`src/rtl/rv32i_rf_pkg.sv`:
```
// Shared sizing helpers, register-address type and x0 constant for the RV32I register file.
package rv32i_rf_pkg;

  // Address width for a register count (at least one bit).
  function automatic int unsigned calc_aw(input int unsigned n);
    return (n > 1) ? $clog2(n) : 1;
  endfunction

  // Width needed to count 0..n inclusive.
  function automatic int unsigned calc_cw(input int unsigned n);
    return $clog2(n + 1);
  endfunction

  localparam int unsigned RV_NUM_REGS = 32;

  typedef logic [calc_aw(RV_NUM_REGS)-1:0] reg_addr_t;

  localparam reg_addr_t X0 = '0;

endpackage

```
`src/rtl/rv32i_rf_scoreboard.sv`:
```
// Write-back scoreboard: one pending bit per architectural register plus a registered
// population count. Update order per edge is flush, then completing writes, then reservation.
module rv32i_rf_scoreboard
  import rv32i_rf_pkg::*;
#(
  parameter int unsigned NUM_REGS     = 32,
  parameter int unsigned NUM_WR_PORTS = 1,
  localparam int unsigned AW          = calc_aw(NUM_REGS),
  localparam int unsigned CW          = calc_cw(NUM_REGS)
) (
  input  logic                             clk,
  input  logic                             rst,
  input  logic [NUM_WR_PORTS-1:0]          wr_en_i,
  input  logic [NUM_WR_PORTS-1:0][AW-1:0]  wr_addr_i,
  input  logic                             rsv_en_i,
  input  logic [AW-1:0]                    rsv_addr_i,
  input  logic                             flush_i,
  output logic [NUM_REGS-1:0]              pending_o,
  output logic [CW-1:0]                    pending_cnt_o
);

  logic [NUM_REGS-1:0] pending_q, pending_d;
  logic [CW-1:0]       cnt_q, cnt_d;

  // Next pending vector; later steps override earlier ones so a new reservation
  // supersedes a completing write to the same register.
  always_comb begin
    pending_d = pending_q;
    if (flush_i) begin
      pending_d = '0;
    end
    for (int unsigned w = 0; w < NUM_WR_PORTS; w++) begin
      if (wr_en_i[w] && (wr_addr_i[w] != AW'(X0))) begin
        pending_d[wr_addr_i[w]] = 1'b0;
      end
    end
    if (rsv_en_i && (rsv_addr_i != AW'(X0))) begin
      pending_d[rsv_addr_i] = 1'b1;
    end
    pending_d[0] = 1'b0;
  end

  // Population count of the next vector so the count tracks the bits on the same edge.
  always_comb begin
    cnt_d = '0;
    for (int unsigned i = 1; i < NUM_REGS; i++) begin
      cnt_d = cnt_d + CW'(pending_d[i]);
    end
  end

  // Pending bits and count registers.
  always_ff @(posedge clk or posedge rst) begin
    if (rst) begin
      pending_q <= '0;
      cnt_q     <= '0;
    end else begin
      pending_q <= pending_d;
      cnt_q     <= cnt_d;
    end
  end

  assign pending_o     = pending_q;
  assign pending_cnt_o = cnt_q;

endmodule

```
`src/rtl/rv32i_regfile_sb.sv`:
```
// Multi-port RV32I integer register file with asynchronous reads, optional write-to-read
// bypass, synchronous writes (highest port wins) and an integrated write-back scoreboard.
module rv32i_regfile_sb
  import rv32i_rf_pkg::*;
#(
  parameter int unsigned NUM_REGS     = 32,
  parameter int unsigned DATA_WIDTH   = 32,
  parameter int unsigned NUM_RD_PORTS = 2,
  parameter int unsigned NUM_WR_PORTS = 1,
  parameter bit          BYPASS       = 1'b1,
  localparam int unsigned AW          = calc_aw(NUM_REGS),
  localparam int unsigned CW          = calc_cw(NUM_REGS)
) (
  input  logic                                     clk,
  input  logic                                     rst,
  input  logic [NUM_RD_PORTS-1:0][AW-1:0]          rd_addr,
  output logic [NUM_RD_PORTS-1:0][DATA_WIDTH-1:0]  rd_data,
  output logic [NUM_RD_PORTS-1:0]                  rd_busy,
  input  logic [NUM_WR_PORTS-1:0]                  wr_en,
  input  logic [NUM_WR_PORTS-1:0][AW-1:0]          wr_addr,
  input  logic [NUM_WR_PORTS-1:0][DATA_WIDTH-1:0]  wr_data,
  input  logic                                     rsv_en,
  input  logic [AW-1:0]                            rsv_addr,
  input  logic                                     flush,
  output logic [CW-1:0]                            pending_cnt
);

  logic [DATA_WIDTH-1:0]                   regs_q [NUM_REGS];
  logic [DATA_WIDTH-1:0]                   regs_d [NUM_REGS];
  logic [NUM_WR_PORTS-1:0]                 wr_act;
  logic [NUM_WR_PORTS-1:0][NUM_REGS-1:0]   wr_hit;
  logic [NUM_REGS-1:0]                     pending;

  // Write-port decode: one-hot target per port, x0 writes never hit.
  for (genvar w = 0; w < NUM_WR_PORTS; w++) begin : g_wr
    assign wr_act[w] = wr_en[w] && (wr_addr[w] != AW'(X0));
    assign wr_hit[w] = wr_act[w] ? (NUM_REGS'(1) << wr_addr[w]) : '0;
  end

  // Next storage contents; higher-index ports are applied last and therefore win.
  always_comb begin
    for (int unsigned i = 0; i < NUM_REGS; i++) begin
      regs_d[i] = regs_q[i];
    end
    for (int unsigned i = 1; i < NUM_REGS; i++) begin
      for (int unsigned w = 0; w < NUM_WR_PORTS; w++) begin
        if (wr_hit[w][i]) begin
          regs_d[i] = wr_data[w];
        end
      end
    end
    regs_d[0] = '0;
  end

  // Register storage.
  always_ff @(posedge clk or posedge rst) begin
    if (rst) begin
      for (int unsigned i = 0; i < NUM_REGS; i++) begin
        regs_q[i] <= '0;
      end
    end else begin
      for (int unsigned i = 0; i < NUM_REGS; i++) begin
        regs_q[i] <= regs_d[i];
      end
    end
  end

  rv32i_rf_scoreboard #(
    .NUM_REGS     (NUM_REGS),
    .NUM_WR_PORTS (NUM_WR_PORTS)
  ) u_sb (
    .clk           (clk),
    .rst           (rst),
    .wr_en_i       (wr_en),
    .wr_addr_i     (wr_addr),
    .rsv_en_i      (rsv_en),
    .rsv_addr_i    (rsv_addr),
    .flush_i       (flush),
    .pending_o     (pending),
    .pending_cnt_o (pending_cnt)
  );

  for (genvar p = 0; p < NUM_RD_PORTS; p++) begin : g_rd
    logic [DATA_WIDTH-1:0] rd_val;
    logic                  rd_bsy;

    // Read mux: stored value, overridden by an in-flight write (highest port wins), x0 forced to 0.
    always_comb begin
      rd_val = regs_q[rd_addr[p]];
      rd_bsy = pending[rd_addr[p]];
      if (BYPASS) begin
        for (int unsigned w = 0; w < NUM_WR_PORTS; w++) begin
          if (wr_act[w] && (wr_addr[w] == rd_addr[p])) begin
            rd_val = wr_data[w];
            rd_bsy = 1'b0;
          end
        end
      end
      if (rd_addr[p] == AW'(X0)) begin
        rd_val = '0;
        rd_bsy = 1'b0;
      end
    end

    assign rd_data[p] = rd_val;
    assign rd_busy[p] = rd_bsy;
  end

endmodule

```
`config.mk`:
```
export PLATFORM = asap7
export DESIGN_NAME = rv32i_regfile_sb
export DESIGN_NICKNAME = d
export VERILOG_FILES = /design/src/rtl/rv32i_rf_pkg.sv /design/src/rtl/rv32i_rf_scoreboard.sv /design/src/rtl/rv32i_regfile_sb.sv
export SDC_FILE = /design/constraint.sdc
export NUM_CORES = 2
export LEC_CHECK = 0
export ABC_AREA = 1
export ABC_CLOCK_PERIOD_IN_PS = 6450
export BUFFER_PORTS_ARGS = -buffer_cell BUFx2_ASAP7_75t_R
export CAP_MARGIN = 20
export CORE_MARGIN = 2
export CORE_UTILIZATION = 64
export CORNER = BC
export CTS_CLUSTER_SIZE = 16
export DETAILED_ROUTE_END_ITERATION = 10
export GPL_TIMING_DRIVEN = 1
export PLACE_DENSITY = 0.82
export SYNTH_ARGS = -nofsm -noshare
export SYNTH_HDL_FRONTEND = slang
export SYNTH_SLANG_ARGS = --single-unit
```
`constraint.sdc`:
```
# times in ps, capacitances in fF
create_clock -name clk -period 6450 [get_ports clk]
set_clock_uncertainty 5 [all_clocks]
set_input_delay 1290 -clock clk [delete_from_list [all_inputs] [get_ports clk]]
set_output_delay 1290 -clock clk [all_outputs]
set_load 2 [all_outputs]
```
==> results.py <==
metrics = {
    "status": {
        "status": "finished with violations",
        "violations": "slew limit",
    },
    "floorplan": {
        "fp.dieH_um": 44.7,
        "row_count": 150,
        "core_area_mm2": 0.00164,
        "die-area_mm2": 0.00200,
        "start_util_pct": 64.5,
        "fp.dieW_um": 44.7,
        "io_pins": 129,
    },
    "clock_network": {
        "postCtsSetupBuffers": 0,
        "htree_num_levels": 3,
        "ctsResizeCount": 0,
        "clockBufferDepth": 3,
        "insertion_delay_ps": 83,
        "path_clk_slew_ps": 12,
        "cts_sinks": 1028,
        "cts_made_buffers": 74,
        "cts_tree": "done",
        "clockRootBuffer": "BUFx8",
        "ctsHoldBuffers": 0,
    },
    "sta": {
        "finalHoldViolCount": 0,
        "rsz0062_at_grt": "false",
        "setup_viol": 0,
        "fin_crit_ps": 3156,
        "timing.setup.tns_ps": 0,
        "slew_violations": 61,
        "hold_ws_ps": 45.4,
        "timing.fmax_mhz": 317,
        "slew_headroom_pct": -10.4,
        "tightest_slew_ps": 353,
        "finalCritPeriodShare_pct": 48.9,
    },
    "hold_path": {
        "hold_end": "regs_q[250]",
        "min_from": "regs_q[250]",
        "hold_class": "flop to flop",
        "hold_depth": 2,
    },
    "synth": {
        "avgSynthCellArea_um2": 0.135,
        "synth_cells": 7880,
        "seq_area_frac_synth_pct": 36.7,
        "syn_area_mm2": 0.00106,
        "async_reset_ff_share_pct": 100,
        "synth.distinct_cells": 35,
        "synth_ff_type": "DFFASRHQNx1",
        "synth-seq-cells": 1028,
        "yosysWarnings": 1,
    },
    "cells_and_area": {
        "fillCellCount": 8343,
        "instances_no_fill": 8828,
        "drive_gt1_share_pct": 21.3,
        "diodes": 0,
        "final_cell_mix": "1037 x NAND2x1, 1028 x DFFASRHQNx1, 1028 x TIEHIx1, 968 x NOR2x1, 834 x OA21x2",
        "layout_commonest_cell": "NAND2x1",
        "post-route-util_pct": 67.2,
        "area_growth_pct": 4.23,
        "fin_nets": 8528,
    },
    "placed_design": {
        "io_buffer_count": 127,
        "gp_congestion": 0.597,
        "dp.cells": 8741,
        "hpwl_mm": 16.5,
    },
    "detailed_routing": {
        "drc": 0,
        "via_per_inst": 8.92,
        "wl_m3_mm": 14.6,
        "vias": 78800,
        "wl_m2_mm": 8.27,
        "wl_per_cell_um": 3.33,
        "wl_m4_mm": 5.74,
        "drt_iter0_drc": 1932,
        "firstDrtPassIters": 4,
        "antenna_left": 0,
        "wl_mm": 29.4,
    },
    "worst_setup_path": {
        "r2r_setup_slack_ps": 5845,
        "path_class": "primary input to output port",
        "end_kind": "output port",
        "worstRegToRegCells": 18,
        "critPathRequiredTime_ps": 5155,
        "critical_path.max_fanout": 102,
        "rr_startpoint": "u_sb.pending_o[2]",
        "r2r-end": "u_sb.pending_cnt_o[3]",
        "critPathLaunchType": "primary input",
        "arrival_ps": 1861,
    },
    "job": {
        "drv_cap": 0,
    },
    "global_route": {
        "grt_pass1_vias": 69200,
        "overflow": 0,
        "grt_start_max_net_pins": 146,
        "grt_pass1_wl_mm": 43.0,
        "grt_usage_pct": 17.2,
    },
    "power_and_ir_drop": {
        "p_per_area_mw_per_mm2": 692,
        "p_total_mw": 0.766,
        "ir_worst_vdd_mv": 0.298,
        "power_leakage_nw": 537,
    },
}
[cells in the mapped netlist, types with 2 or more instances]
library cell	number	area (um2)
NAND2x1	1060	92.7
DFFASRHQNx1	1028	390
NOR2x1	970	84.9
OA21x2	834	85.1
OAI21x1	663	77.3
BUFx2	638	46.5
AO21x1	598	52.3
AOI21x1	593	69.2
AND2x2	544	47.6
AOI211x1	407	71.2
INVx1	257	11.2
BUFx3	75	6.56
BUFx6f	31	4.52
AND3x1	27	2.36
FAx1	24	4.90
INVx2	24	1.40
AO21x2	20	2.04
AO32x1	18	2.10
BUFx5	13	1.52
XOR2x2	13	2.08
BUFx4	12	1.22
AO22x1	9	1.18
NAND3x1	4	0.642
BUFx12f	3	0.787
NOR3x1	3	0.481
NAND2x2	2	0.292
OR3x1	2	0.175
[report_power, final]
group / internal (mW) / switching [mW]
registers: 0.279 / 0.0479
clock network: 0.106 / 0.0895
logic: 0.117 / 0.126
total: 0.502 / 0.263
[worst max path at each step]
stage	to	startpoint	cells after the start
2_1_floorplan	regs_q[0]	rst	1
3_3_place_gp	rd_data[30]	rd_addr[0]	11
6_report	rd_data[30]	rd_addr[0]	14
5_1_grt	rd_data[5]	rd_addr[0]	14
3_5_place_dp	rd_data[61]	rd_addr[5]	11
4_1_cts	rd_data[61]	rd_addr[5]	11
[cell type report]
| type | instances | area (um2) | area share (%) |
|---|---|---|---|
| multi-input combinational | 5796 | 599 | 54.2 |
| sequential | 1028 | 390 | 35.2 |
| tie | 1029 | 45.0 | 4.07 |
| clock buffer | 79 | 24.0 | 2.17 |
| timing repair buffer | 236 | 23.1 | 2.09 |
| inverter | 282 | 13.2 | 1.19 |
| tap | 376 | 11.0 | 0.992 |
| clock inverter | 2 | 0.467 | 0.0422 |
[worst max-delay path: stages]
cell and delay (ps):
BUFx8 22, INVx6 27, BUFx16f 31, BUFx16f 30, BUFx3 75, BUFx6f 49, NAND2x1 42, OAI21x1 12
NOR2x1 12, AOI21x1 10, NAND2x1 21, AOI21x1 12, AOI21x1 17, BUFx2 18
[registers in the layout, summed over array words and instances, names as in the netlist]
| name | flops |
|---|---|
| u_sb.pending_cnt_o | 5 |
| u_sb.pending_o | 31 |
| regs_q | 992 |
[per-layer routing]
layer  up-vias  track usage, %  part of all wire, %
M3        8166            35.8                   50
M5           8            2.78                  2.6
M1       26300               -                    -
M2       43700            39.9                   28
M7           -               0                    0
M4         618            5.84                   20
M6           0               0                0.020
[metrics by stage]
step / cell area (um2) / setup WS (ps)
detailed placement: 1080 / 3375
CTS: 1100 / 3375
global placement: 1080 / 3369
finish: 1110 / 3294
global route: 1110 / 3320
floorplan: 1110 / 3165
[kinds of logic after synthesis]
logic type      after synthesis  synth area share [%]
compound gates             3142                  34.0
xor+xnor                     14                 0.212
fa+ha+maj                    25                 0.474
buf+inv                    1054                  6.96
flops                      1028                  36.7
other cells                   2               0.00825
simple gates               2615                  21.6
Power figures use the tool's default switching activity.
